--- config.mk ---
export PLATFORM = asap7
export DESIGN_NAME = aibcr3_txdat_ser
export DESIGN_NICKNAME = d
export VERILOG_FILES = /design/src/rtl/aibcr3_txdat_pkg.sv /design/src/rtl/aibcr3_txdat_fifo.sv /design/src/rtl/aibcr3_txdat_ser.sv
export SDC_FILE = /design/constraint.sdc
export NUM_CORES = 1
export LEC_CHECK = 0
export BUFFER_PORTS_ARGS = -buffer_cell BUFx2_ASAP7_75t_R
export CAP_MARGIN = 20
export CORE_MARGIN = 2
export CORE_UTILIZATION = 60
export CORNER = BC
export DETAILED_ROUTE_END_ITERATION = 10
export GPL_TIMING_DRIVEN = 0
export PLACE_DENSITY = 0.93
export SLEW_MARGIN = 20
export SYNTH_ARGS = -nofsm -noshare
export SYNTH_HDL_FRONTEND = slang
export SYNTH_SLANG_ARGS = --single-unit
export TNS_END_PERCENT = 50
--- constraint.sdc ---
# times in ps, capacitances in fF
create_clock -name ilaunch_clk -period 289 [get_ports ilaunch_clk]
set_clock_uncertainty 15 [all_clocks]
set_input_delay 28.9 -clock ilaunch_clk [delete_from_list [all_inputs] [get_ports ilaunch_clk]]
set_output_delay 28.9 -clock ilaunch_clk [all_outputs]
set_load 5 [all_outputs]
--- src/rtl/aibcr3_txdat_pkg.sv ---
//------------------------------------------------------------------------------
// Module  : aibcr3_txdat_pkg
// Brief   : Shared state encoding and PRBS7 constants for the TX data serializer.
// Rev     : 1.0  initial release
//------------------------------------------------------------------------------
`default_nettype none

package aibcr3_txdat_pkg;

    typedef enum logic [1:0] {
        ST_IDLE  = 2'd0,
        ST_SHIFT = 2'd1,
        ST_PRBS  = 2'd2
    } txdat_state_t;

    localparam logic [6:0] PRBS7_SEED  = 7'h7F;
    localparam int         PRBS7_TAP_A = 6;
    localparam int         PRBS7_TAP_B = 5;

    // Advances x^7+x^6+1 by two bits; returns {next_state, b1, b0}.
    function automatic logic [8:0] prbs7_step2(input logic [6:0] s);
        logic       b0;
        logic       b1;
        logic [6:0] s1;
        logic [6:0] s2;
        b0 = s[PRBS7_TAP_A] ^ s[PRBS7_TAP_B];
        s1 = {s[5:0], b0};
        b1 = s1[PRBS7_TAP_A] ^ s1[PRBS7_TAP_B];
        s2 = {s1[5:0], b1};
        return {s2, b1, b0};
    endfunction

endpackage

`default_nettype wire

--- src/rtl/aibcr3_txdat_fifo.sv ---
//------------------------------------------------------------------------------
// Module  : aibcr3_txdat_fifo
// Brief   : Two-entry word FIFO in front of the TX serializer.
// Rev     : 1.0  initial release
//------------------------------------------------------------------------------
`default_nettype none

module aibcr3_txdat_fifo #(
    parameter int WORD_W = 8
) (
    input  logic              clk,
    input  logic              rst_n,
    input  logic              i_push,
    input  logic [WORD_W-1:0] i_wdata,
    input  logic              i_pop,
    output logic [WORD_W-1:0] o_rdata,
    output logic              o_full,
    output logic              o_empty
);

    logic [WORD_W-1:0] r_mem_q [0:1];
    logic [WORD_W-1:0] w_mem_d [0:1];
    logic              r_wptr_q, w_wptr_d;
    logic              r_rptr_q, w_rptr_d;
    logic [1:0]        r_cnt_q,  w_cnt_d;
    logic              w_do_push;
    logic              w_do_pop;

    assign o_full    = (r_cnt_q == 2'd2);
    assign o_empty   = (r_cnt_q == 2'd0);
    assign o_rdata   = r_mem_q[r_rptr_q];
    assign w_do_push = i_push & ~o_full;
    assign w_do_pop  = i_pop & ~o_empty;

    always_comb begin
        w_mem_d  = r_mem_q;
        w_wptr_d = r_wptr_q ^ w_do_push;
        w_rptr_d = r_rptr_q ^ w_do_pop;
        w_cnt_d  = r_cnt_q;
        if (w_do_push) begin
            w_mem_d[r_wptr_q] = i_wdata;
        end
        case ({w_do_push, w_do_pop})
            2'b10:   w_cnt_d = r_cnt_q + 2'd1;
            2'b01:   w_cnt_d = r_cnt_q - 2'd1;
            default: w_cnt_d = r_cnt_q;
        endcase
    end

    always_ff @(posedge clk or negedge rst_n) begin
        if (!rst_n) begin
            r_mem_q[0] <= '0;
            r_mem_q[1] <= '0;
            r_wptr_q   <= 1'b0;
            r_rptr_q   <= 1'b0;
            r_cnt_q    <= 2'd0;
        end else begin
            r_mem_q    <= w_mem_d;
            r_wptr_q   <= w_wptr_d;
            r_rptr_q   <= w_rptr_d;
            r_cnt_q    <= w_cnt_d;
        end
    end

endmodule

`default_nettype wire

--- src/rtl/aibcr3_txdat_ser.sv ---
//------------------------------------------------------------------------------
// Module  : aibcr3_txdat_ser
// Brief   : Word-to-bit-pair serializer feeding the DDR TX stage, with PRBS7 mode.
// Rev     : 1.0  initial release
//------------------------------------------------------------------------------
`default_nettype none

module aibcr3_txdat_ser
    import aibcr3_txdat_pkg::*;
#(
    parameter int WORD_W = 8
) (
    input  logic              ilaunch_clk,
    input  logic              irstb,
    input  logic              ser_en,
    input  logic [WORD_W-1:0] in_data,
    input  logic              in_valid,
    output logic              in_ready,
    input  logic              prbs_en,
    input  logic              idle_dat,
    output logic              idat0,
    output logic              idat1,
    output logic              busy,
    output logic [7:0]        underflow_cnt
);

    localparam int              NPAIRS    = WORD_W / 2;
    localparam int              PAIR_W    = (NPAIRS > 1) ? $clog2(NPAIRS) : 1;
    localparam logic [PAIR_W-1:0] LAST_PAIR = PAIR_W'(NPAIRS - 1);

    txdat_state_t      r_state_q, w_state_d;
    logic [WORD_W-1:0] r_shift_q, w_shift_d;
    logic [PAIR_W-1:0] r_pair_q,  w_pair_d;
    logic [6:0]        r_prbs_q,  w_prbs_d;
    logic [7:0]        r_ufl_q,   w_ufl_d;
    logic              r_idat0_q, w_idat0_d;
    logic              r_idat1_q, w_idat1_d;

    logic              w_push;
    logic              w_pop;
    logic [WORD_W-1:0] w_fifo_rdata;
    logic              w_fifo_full;
    logic              w_fifo_empty;
    logic              w_can_load;

    assign in_ready      = ~w_fifo_full & (r_state_q != ST_PRBS) & irstb;
    assign busy          = (r_state_q != ST_IDLE);
    assign idat0         = r_idat0_q;
    assign idat1         = r_idat1_q;
    assign underflow_cnt = r_ufl_q;
    assign w_push        = in_valid & in_ready;
    assign w_can_load    = ser_en & ~w_fifo_empty;

    aibcr3_txdat_fifo #(
        .WORD_W (WORD_W)
    ) u_fifo (
        .clk     (ilaunch_clk),
        .rst_n   (irstb),
        .i_push  (w_push),
        .i_wdata (in_data),
        .i_pop   (w_pop),
        .o_rdata (w_fifo_rdata),
        .o_full  (w_fifo_full),
        .o_empty (w_fifo_empty)
    );

    always_comb begin
        w_state_d = r_state_q;
        w_shift_d = r_shift_q;
        w_pair_d  = r_pair_q;
        w_prbs_d  = r_prbs_q;
        w_ufl_d   = r_ufl_q;
        w_idat0_d = idle_dat;
        w_idat1_d = idle_dat;
        w_pop     = 1'b0;

        case (r_state_q)
            ST_IDLE: begin
                if (prbs_en) begin
                    w_state_d = ST_PRBS;
                    {w_prbs_d, w_idat1_d, w_idat0_d} = prbs7_step2(PRBS7_SEED);
                end else if (w_can_load) begin
                    w_state_d = ST_SHIFT;
                    w_pop     = 1'b1;
                    w_idat0_d = w_fifo_rdata[0];
                    w_idat1_d = w_fifo_rdata[1];
                    w_shift_d = w_fifo_rdata >> 2;
                    w_pair_d  = '0;
                end
            end
            ST_SHIFT: begin
                // r_pair_q is the index of the pair currently on the outputs.
                if (r_pair_q != LAST_PAIR) begin
                    w_idat0_d = r_shift_q[0];
                    w_idat1_d = r_shift_q[1];
                    w_shift_d = r_shift_q >> 2;
                    w_pair_d  = r_pair_q + 1'b1;
                end else if (w_can_load) begin
                    w_pop     = 1'b1;
                    w_idat0_d = w_fifo_rdata[0];
                    w_idat1_d = w_fifo_rdata[1];
                    w_shift_d = w_fifo_rdata >> 2;
                    w_pair_d  = '0;
                end else begin
                    w_state_d = ST_IDLE;
                    if (ser_en && (r_ufl_q != 8'hFF)) begin
                        w_ufl_d = r_ufl_q + 8'd1;
                    end
                end
            end
            ST_PRBS: begin
                if (prbs_en) begin
                    {w_prbs_d, w_idat1_d, w_idat0_d} = prbs7_step2(r_prbs_q);
                end else begin
                    w_state_d = ST_IDLE;
                end
            end
            default: begin
                w_state_d = ST_IDLE;
            end
        endcase
    end

    always_ff @(posedge ilaunch_clk or negedge irstb) begin
        if (!irstb) begin
            r_state_q <= ST_IDLE;
            r_shift_q <= '0;
            r_pair_q  <= '0;
            r_prbs_q  <= PRBS7_SEED;
            r_ufl_q   <= 8'd0;
            r_idat0_q <= 1'b0;
            r_idat1_q <= 1'b0;
        end else begin
            r_state_q <= w_state_d;
            r_shift_q <= w_shift_d;
            r_pair_q  <= w_pair_d;
            r_prbs_q  <= w_prbs_d;
            r_ufl_q   <= w_ufl_d;
            r_idat0_q <= w_idat0_d;
            r_idat1_q <= w_idat1_d;
        end
    end

endmodule

`default_nettype wire

==> summary.txt, run 1 <==
Timing
  – RSZ-0062 raised after global routing: false
  – Peak Freq: 4420 MHz
  – Max Transition Viols Final: 0
  – Final worst slack: 62.9 ps
  – Setup-failing EPs final: 0
  – Fin. Hold Viols: 4
  – Worst hold slack: -0.993 ps
  – Max-slew headroom: 0.482
  – Tcrit/Tclk final: 0.782
  – Worst-margin pin slew: 166 ps
  – Setup_tns: 0 ps
  – Final worst path period need: 226 ps

Worst setup path
  – Crit-path cells: BUFx2, NAND2x1, AO221x1, BUFx3, NOR2x2, BUFx3, NOR2x1, AO21x1
  – CP Max Fanout: 51
  – Worst EP arrival: 239 ps
  – Top delay family on crit path: buffers and inverters
  – Start of the worst register-to-register path: r_state_q[1]
  – Worst setup SP type: input port
  – CP max-delay cell: BUFx2
  – Reg2Reg Setup Slack: 70 ps
  – Setup crit end kind: register
  – R2R Path End: u_fifo.r_mem_q[7]
  – CP required: 302 ps
  – Sum of buffers and inverters on the critical path: 3
  – Worst reg2reg path depth: 8
  – Slowest cell delay on critical path: 63 ps
  – Most frequent CP cell: BUFx3
  – Crit Path Class: in2reg

Layout
  – Fraction of layout cells with a size suffix above 1: 0.289
  – Antenna cell count: 0
  – Fillers: 254
  – Syn-to-layout area delta: 21.0%
  – Final Util: 0.769
  – Design area: 42.7 um2
  – NumNets Final: 335

Placed design
  – Port Buffers: 25
  – GP Congestion: 0.551
  – Post-DP HPWL: 416 um
  – Placed inst area: 40.8 um2
  – Pre-CTS setup slack: 20.6 ps

Synthesis
  – Top_reg_cell synth: DFFASRHQNx1
  – Mean Syn Cell Area: 0.158 um2
  – Simple-Gate Fraction of Synth Area: 0.178
  – Top cells by area, synth: DFFASRHQNx1, AO21x1, NOR2x1
  – #FFs+latches synth: 49
  – Cell taking the most area after synthesis: DFFASRHQNx1
  – Synth warn: 1
  – Post-synthesis compound-gate area fraction: 0.180
  – Mapped Area: 35.3 um2
  – Post-synth top cells: DFFASRHQNx1, AO21x1, INVx1
  – Seq/Total Area, Yosys: 0.527
  – Post-synthesis xor/xnor area fraction: 0.0463
  – FFs w/ async S/R, synth: 1.00
  – Distinct cells, synth: 37
  – Largest family of logic cells by synthesized area: compound AO/OA/AOI/OAI gates
  – Most instantiated library cell after synthesis: DFFASRHQNx1
  – Post-synthesis adder-cell area fraction: 0
  – Top-area cell type share of the netlist area: 0.527
  – Post-Synthesis Cells: 223

Run
  – Max cap viols: 0

Floorplan
  – Initial Utilization: 0.635
  – Die H: 11.7 um
  – Count of boundary I/O pins: 26
  – Row cnt: 27
  – Core box area: 55.5 um2
  – Die ar.: 136 um2
  – Die Width: 11.7 um

Clocking
  – Cells resized by post-CTS repair: 0
  – Worst-skew pair later-pin latency: 43 ps
  – CTS Buf Count: 5
  – Clock Sinks: 49
  – H-tree levels: 2
  – Deepest clock path buffer count: 2
  – Reg clk slew, reported paths: 34 ps
  – CTS tree: built
  – Root buffer cell: BUFx2

Min path
  – Worst min path class: in2async

Routing
  – DRC: 0
  – Routed wire length: 576 um
  – ANT nets after route: 0
  – DR vias: 2280
  – TritonRoute pass-1 iters: 4
  – Per-cell routed wire length: 1.53 um
  – Starting DRT DRC Count: 122
  – Routed vias/inst: 6.06

GRT
  – GR Util M3: 0.111
  – Gr busiest metal: M3
  – GRT Overall Usage: 0.0525
  – Routing usage on M4: 0.0191
  – Vias in the first global route: 2088
  – Wire length of the first global-routing pass: 957 um
  – GRT Residual Overflow: 0
  – Largest net degree at the start of global routing: 52
  – M2 usage: 0.110

Power
  – Total Power: 1.07 mW
  – Leak Pwr: 19.9 nW
  – Pwr/cell area: 25100 mW/mm2
  – Worst VDD drop: 6.31 mV

Run status
  – Violated checks: negative hold slack
  – Status: finished, violations left
-- cell type report --
class	count	area (um2)	share of cell area
inverters	28	1.27	0.0297
clock inverters	2	0.175	0.00410
multi-input cells	135	14.3	0.334
tie cells	49	2.14	0.0502
well taps	54	1.57	0.0369
repair buffers	43	3.13	0.0734
flip-flops and latches	49	18.6	0.435
plain buffers	10	1.11	0.0260
clock buffers	6	0.437	0.0102
-- logic make-up after synthesis --
| group | after synthesis |
|---|---|
| xor+xnor | 10 |
| other cells | 1 |
| simple gates | 65 |
| compound gates | 60 |
| buf+inv | 38 |
| flops | 49 |
-- repair_timing --
item	in CTS	in global routing
hold endpoints to repair	23	0
setup buffers	0	0
hold buffers	18	0
-- state kept, by name, indices dropped and copies added (netlist names) --
name,cells
r_pair_q,2
underflow_cnt,8
u_fifo.r_rptr_q,1
u_fifo.r_mem_q,16
r_state_q,2
idat0,1
r_prbs_q,7
u_fifo.r_cnt_q,2
u_fifo.r_wptr_q,1
idat1,1
r_shift_q,8
-- how the worst max path moves through the flow --
| stage | slack, ps | endpoint | depth (start not counted) | startpoint |
|---|---|---|---|---|
| 2_1_floorplan | 87 | underflow_cnt[3] | 5 | r_pair_q[0] |
| 3_3_place_gp | 24 | u_fifo.r_mem_q[6] | 8 | irstb |
| 3_5_place_dp | 21 | u_fifo.r_mem_q[7] | 8 | irstb |
| 4_1_cts | 64 | u_fifo.r_mem_q[7] | 8 | irstb |
| 5_1_grt | 50 | u_fifo.r_mem_q[6] | 8 | irstb |
| 6_report | 63 | u_fifo.r_mem_q[7] | 8 | irstb |
-- metal layers --
| layer | wire (um) | part of all wire | up-vias |
|---|---|---|---|
| M2 | 210 | 0.36 | 1271 |
| M1 | - | - | 876 |
| M3 | 301 | 0.52 | 116 |
| M6 | 0 | 0 | 0 |
| M5 | 13 | 0.023 | 0 |
| M7 | 0 | 0 | - |
| M4 | 50 | 0.087 | 17 |
-- placed cells by master, fill, tap and decap left out, drive strengths merged, types with 9 or more instances in the layout --
cell type	n
DFFASRHQN	49
INV	30
NAND2	9
XNOR2	10
NOR2	24
TIEHI	49
AOI21	9
OR3	10
AO21	28
BUF	59
-- through the flow --
step	cells	hold WS (ps)
2_1_floorplan	271	-11.9
3_3_place_gp	350	22.5
3_5_place_dp	350	23.4
4_1_cts	376	2.52
5_1_grt	376	2.27
6_report	376	-0.993
-- power by group --
part | internal, mW | switching [mW]
Sequential | 0.376 | 0.0878
Combinational | 0.246 | 0.244
Clock | 0.0329 | 0.0844
Total | 0.655 | 0.417
(Power assumes the default switching activity.)
==> run 2, diff against run 1 <==
CORE_UTILIZATION = 59   (was 60)
PLACE_DENSITY = 0.92   (was 0.93)
clock period = 220 ps   (was 289 ps; I/O delays follow)
==> summary.txt, run 2 (synthesis results as in run 1) <==
Run status
  – Status: completed

Worst setup path
  – CP required: 234 ps (-68 ps)
  – Setup crit end kind: register
  – CP Max Fanout: 10 (-80%)
  – Sum of buffers and inverters on the critical path: 2 (-1)
  – Slowest cell delay on critical path: 47 ps (-17 ps)
  – Most frequent CP cell: BUFx6f
  – Top delay family on crit path: simple AND/OR/NAND/NOR gates
  – Worst setup SP type: register
  – Crit-path cells: BUFx6f, NAND2x2, AND4x2, AND2x4, BUFx6f, OA211x2, OR3x2
  – Worst EP arrival: 228 ps (-11 ps)
  – CP max-delay cell: DFFASRHQNx1
  – Crit Path Class: reg2reg

Placed design
  – GP Congestion: 0.582 (+5.6%)
  – Port Buffers: 25 (unchanged)
  – Placed inst area: 40.8 um2 (+0.14%)
  – Post-DP HPWL: 410 um (-1.4%)
  – Pre-CTS setup slack: -40.6 ps (-61.3 ps)

Timing
  – RSZ-0062 raised after global routing: false
  – Final worst slack: 5.91 ps (-57.0 ps)
  – Setup-failing EPs final: 0 (unchanged)
  – Fin. Hold Viols: 0 (-4)
  – Peak Freq: 4670 MHz
  – Max-slew headroom: 0.662 (+0.180)
  – Tcrit/Tclk final: 0.973
  – Worst-margin pin slew: 108 ps (-57.5 ps)
  – Final worst path period need: 214 ps
  – Max Transition Viols Final: 0 (unchanged)

Routing
  – Per-cell routed wire length: 1.50 um (-2.0%)
  – Routed vias/inst: 5.97 (-1.5%)
  – DR WL M4: 57 um (+14%)
  – Wl on M2: 213 um (+1.4%)
  – M3 Wirelength: 306 um (+1.7%)
  – TritonRoute pass-1 iters: 3 (-1)
  – Starting DRT DRC Count: 96 (-21%)
  – Routed wire length: 590 um (+2.4%)
  – DR vias: 2347 (+2.9%)
  – DRC: 0 (unchanged)
  – ANT nets after route: 0 (unchanged)

Layout
  – NumNets Final: 350 (+4.5%)
  – Most common cell after layout, fill and taps aside: BUFx2
  – Fillers: 282 (+11%)
  – Commonest non-fill, non-tap cells in the layout: BUFx2, DFFASRHQNx1, TIEHIx1
  – Max reg flops: 16 (unchanged)
  – Antenna cell count: 0 (unchanged)
  – Fraction of layout cells with a size suffix above 1: 0.323 (+0.0346)
  – Largest Register: u_fifo.r_mem_q
  – Design area: 44.1 um2 (+3.3%)
  – Syn-to-layout area delta: 25.1%

Floorplan
  – Core box area: 58.0 um2 (+4.4%)
  – Row cnt: 28 (+3.7%)
  – Die H: 11.7 um (+0.56%)
  – Die ar.: 138 um2 (+1.1%)
  – Count of boundary I/O pins: 26 (unchanged)
  – Die Width: 11.7 um (+0.56%)
  – Initial Utilization: 0.608 (-0.0270)

Power
  – Sequential power share: 0.421 (-0.012)
  – Clk network pwr share: 0.112 (+0.002)
  – Pwr/cell area: 32800 mW/mm2 (+31%)
  – Switching part of the total power: 0.379 (-0.00997)
  – Switch Pwr: 0.548 mW (+32%)
  – Worst VDD drop: 7.47 mV (+18%)
  – Leak Pwr: 21.0 nW (+5.5%)
  – P_int: 0.898 mW (+37%)
  – Logic pwr share: 0.467 (+0.010)

Clocking
  – CTS Buf Count: 5 (unchanged)
  – Worst-skew pair later-pin latency: 41 ps (about the same)
  – Deepest clock path buffer count: 2 (unchanged)
  – Root buffer cell: BUFx2
  – Clock Sinks: 49 (unchanged)
  – Reg clk slew, reported paths: 30 ps (-4 ps)
  – H-tree levels: 2 (unchanged)
  – CTS tree: built

GRT
  – GRT Residual Overflow: 0 (unchanged)
  – Wire length of the first global-routing pass: 1.02 mm (+6.2%)
  – Largest net degree at the start of global routing: 43 (-17%)
  – Vias in the first global route: 2242 (+7.4%)
  – GRT Overall Usage: 0.0551 (+0.00267)

Run
  – Max cap viols: 0 (unchanged)

Min path
  – Worst min path class: in2reg
-- run 2: changes by cell type in the layout (fill, tap and decap cells not counted), sizes merged --
cell  previous run  this run
BUF             59        75
INV             30        29
-- run 2: worst paths after layout --
| check | startpoint | to | slack, ps | cells after the start |
|---|---|---|---|---|
| min | prbs_en | r_prbs_q[6] | 2 | 4 |
| min reg2reg | r_prbs_q[1] | r_prbs_q[1] | 23 | 1 |
| max reg2reg | r_state_q[0] | idat1 | 6 | 7 |
| min in group asynchronous | irstb | u_fifo.r_mem_q[0] | 2 | 3 |
| max | r_state_q[0] | idat1 | 6 | 7 |
| max in group asynchronous | irstb | underflow_cnt[2] | 137 | 4 |
-- run 2: power groups by stage --
stage | registers, mW | clock network (mW) | logic [mW]
2_1_floorplan | 0.607 | 0 | 0.559
3_3_place_gp | 0.617 | 0 | 0.625
3_5_place_dp | 0.619 | 0 | 0.634
4_1_cts | 0.608 | 0.163 | 0.662
5_1_grt | 0.618 | 0.171 | 0.706
6_report | 0.610 | 0.162 | 0.675
-- run 2: what timing repair did --
item                                   4_1_cts  5_1_grt
setup endpoints to repair                    0        9
hold buffers                                29        1
setup buffers                                0        3
gates resized for setup                      0        4
endpoints found under the hold margin       33       35
-- run 2: layout make-up --
type,instances,area [um2],share of cell area
buffer,10,1.17,0.0264
timing repair buffer,58,4.34,0.0985
inverter,28,1.28,0.0291
multi-input combinational,135,14.3,0.324
clock inverter,1,0.0729,0.00165
tap,56,1.63,0.0370
sequential,49,18.6,0.421
clock buffer,7,0.612,0.0139
tie,49,2.14,0.0486
-- run 2: through the flow --
| stage | std cells | util | setup TNS [ps] | hold WS (ps) | power [mW] |
|---|---|---|---|---|---|
| floorplan | 271 | - | 0 | -18.8 | 1.17 |
| global route | 393 | 0.761 | 0 | 0.0894 | 1.49 |
| finish | 393 | 0.761 | 0 | 1.52 | 1.45 |
| global placement | 352 | 0.704 | -479 | 22.7 | 1.24 |
| CTS | 389 | 0.753 | 0 | 0.292 | 1.43 |
| detailed placement | 352 | 0.704 | -522 | 23.0 | 1.25 |
-- run 2: routing by layer --
metal / up-vias / track usage / share of wire
M4: 19 / 0.0222 / 0.097
M3: 125 / 0.114 / 0.52
M5: 0 / 0.0141 / 0.019
M6: 0 / 0 / 0
M1: 906 / - / -
M7: - / 0 / 0
M2: 1297 / 0.118 / 0.36
-- run 2: worst register-to-register path, delay by kind of cell (launching register included) --
family / cells / stage delay, ps
buf+inv: 2 / 33
simple gates: 4 / 87
flops: 1 / 47
compound gates: 1 / 21
==> run 3, diff against run 2 <==
PLACE_DENSITY = 0.87   (was 0.92)
==> summary.txt, run 3 (synthesis results as in run 1) <==
Worst setup path
  – Worst reg2reg path depth: 7 (unchanged)
  – CP max-delay cell: DFFASRHQNx1
  – Stages on the worst setup path: 7 (unchanged)
  – Crit Path Class: reg2reg
  – CP required: 234 ps (about the same)
  – Sum of buffers and inverters on the critical path: 2 (unchanged)
  – Worst setup SP type: register
  – Worst EP arrival: 228 ps (about the same)
  – Slowest cell delay on critical path: 46 ps (about the same)
  – Top delay family on crit path: simple AND/OR/NAND/NOR gates
  – Reg2Reg Setup Slack: 6 ps (about the same)
  – R2R Path End: idat1
  – Start of the worst register-to-register path: r_state_q[0]
  – Most frequent CP cell: BUFx6f
  – CP Max Fanout: 10 (unchanged)
  – Crit-path cells: BUFx6f, NAND2x2, AND4x2, AND2x4, BUFx6f, OA211x2, OR3x2
  – Setup crit end kind: register

Power
  – Pwr/cell area: 32700 mW/mm2 (-0.44%)
  – Worst VDD drop: 7.19 mV (-3.8%)
  – Leak Pwr: 21.0 nW (about the same)

Layout
  – Largest Register: u_fifo.r_mem_q
  – Final Non-Filler Cells: 394 (+0.25%)
  – Max reg flops: 16 (unchanged)
  – Syn-to-layout area delta: 25.3%
  – Most common cell after layout, fill and taps aside: BUFx2
  – Antenna cell count: 0 (unchanged)
  – Fraction of layout cells with a size suffix above 1: 0.322 (-0.000957)
  – NumNets Final: 351 (+0.29%)
  – Commonest non-fill, non-tap cells in the layout: BUFx2, DFFASRHQNx1, TIEHIx1

Floorplan
  – Die H: 11.7 um (unchanged)
  – Initial Utilization: 0.608 (unchanged)
  – Row cnt: 28 (unchanged)
  – Die ar.: 138 um2 (unchanged)
  – Count of boundary I/O pins: 26 (unchanged)
  – Core box area: 58.0 um2 (unchanged)
  – Die Width: 11.7 um (unchanged)

Min path
  – Worst min path class: in2async

Timing
  – Max Transition Viols Final: 0 (unchanged)
  – RSZ-0062 raised after global routing: false
  – Max-slew headroom: 0.722 (+0.0606)
  – Tcrit/Tclk final: 0.974 (about the same)
  – Peak Freq: 4670 MHz (about the same)
  – Final worst path period need: 214 ps (+0.0993 ps)
  – Worst-margin pin slew: 88.9 ps (-19.4 ps)
  – Setup-failing EPs final: 0 (unchanged)
  – Setup_tns: 0 ps (unchanged)
  – Fin. Hold Viols: 0 (unchanged)

GRT
  – Largest net degree at the start of global routing: 28 (-35%)
  – Wire length of the first global-routing pass: 976 um (-3.9%)
  – Vias in the first global route: 2193 (-2.2%)
  – GRT Residual Overflow: 0 (unchanged)
  – GRT Overall Usage: 0.0539 (-0.00128)

Routing
  – Per-cell routed wire length: 1.47 um (-1.9%)
  – TritonRoute pass-1 iters: 4 (+1)
  – DRC: 0 (unchanged)
  – DR vias: 2296 (-2.2%)
  – Routed vias/inst: 5.83 (-2.4%)
  – Routed wire length: 580 um (-1.7%)
  – Starting DRT DRC Count: 44 (-54%)
  – ANT nets after route: 0 (unchanged)

Clocking
  – Clock Sinks: 49 (unchanged)
  – Worst-skew pair later-pin latency: 41 ps (about the same)
  – H-tree levels: 2 (unchanged)
  – Reg clk slew, reported paths: 31 ps (about the same)
  – CTS tree: built
  – Deepest clock path buffer count: 2 (unchanged)
  – Root buffer cell: BUFx2
  – CTS Buf Count: 5 (unchanged)

Run status
  – Status: completed

Placed design
  – Post-DP HPWL: 420 um (+2.4%)
  – Port Buffers: 25 (unchanged)
  – Cells after DPL: 352 (unchanged)
  – GP Congestion: 0.591 (+1.5%)

Run
  – Max cap viols: 0 (unchanged)
[run 3: cell count changes in the layout (fill, tap and decap cells not counted)]
cell,delta
INVx2,-1
BUFx2,+3
BUFx3,-3
INVx1,+1
INVx3,+1
BUFx12,+1
BUFx8,-1
[run 3: cell type report]
class / count / area, um2
sequential: 49 / 18.6
multi-input combinational: 135 / 14.3
fill: 279 / 13.8
timing repair buffer: 59 / 4.37
tie: 49 / 2.14
tap: 56 / 1.63
inverter: 28 / 1.27
buffer: 10 / 1.17
clock buffer: 6 / 0.598
clock inverter: 2 / 0.146
[run 3: metrics by stage]
stage | worst slack (ps) | power [mW] | utilization | hold slack, ps | instance area [um2]
after floorplan | 18.3 | 1.17 | - | -18.8 | 37.4
after global placement | -40.2 | 1.24 | 0.704 | 22.7 | 40.8
after detailed placement | -41.4 | 1.25 | 0.704 | 23.1 | 40.8
after CTS | 3.15 | 1.44 | 0.759 | 0.780 | 44.0
after global routing | 1.54 | 1.49 | 0.762 | 0.921 | 44.2
final | 5.81 | 1.44 | 0.762 | 1.46 | 44.2
[run 3: metal layers]
| metal | track usage | up-vias | wire length (um) |
|---|---|---|---|
| M1 | - | 907 | - |
| M2 | 0.116 | 1243 | 208 |
| M3 | 0.111 | 134 | 300 |
| M4 | 0.0213 | 12 | 60 |
| M5 | 0.0138 | 0 | 11 |
| M6 | 0 | 0 | 0 |
| M7 | 0 | - | 0 |
[run 3: how the worst max path moves through the flow]
stage	startpoint	to	slack, ps
6_report	r_state_q[0]	idat1	6
5_1_grt	r_state_q[0]	idat1	2
4_1_cts	r_state_q[1]	u_fifo.r_mem_q[0]	3
3_5_place_dp	irstb	u_fifo.r_mem_q[15]	-41
3_3_place_gp	irstb	u_fifo.r_mem_q[7]	-40
2_1_floorplan	r_pair_q[0]	underflow_cnt[3]	18
[run 3: worst min-delay path: stages]
cell and delay (ps):
BUFx2 10, BUFx2 11, BUFx2 11, BUFx2 25
[run 3: what timing repair did]
item	in CTS	in global routing
hold buffers	33	0
endpoints found under the hold margin	38	0
gates resized for setup	0	2
setup endpoints to repair	0	4
setup buffers	0	1
[run 3: power by group]
group	switching, mW	total (mW)	internal (mW)
registers	0.116	0.609	0.494
clock network	0.106	0.173	0.0673
logic	0.324	0.660	0.337
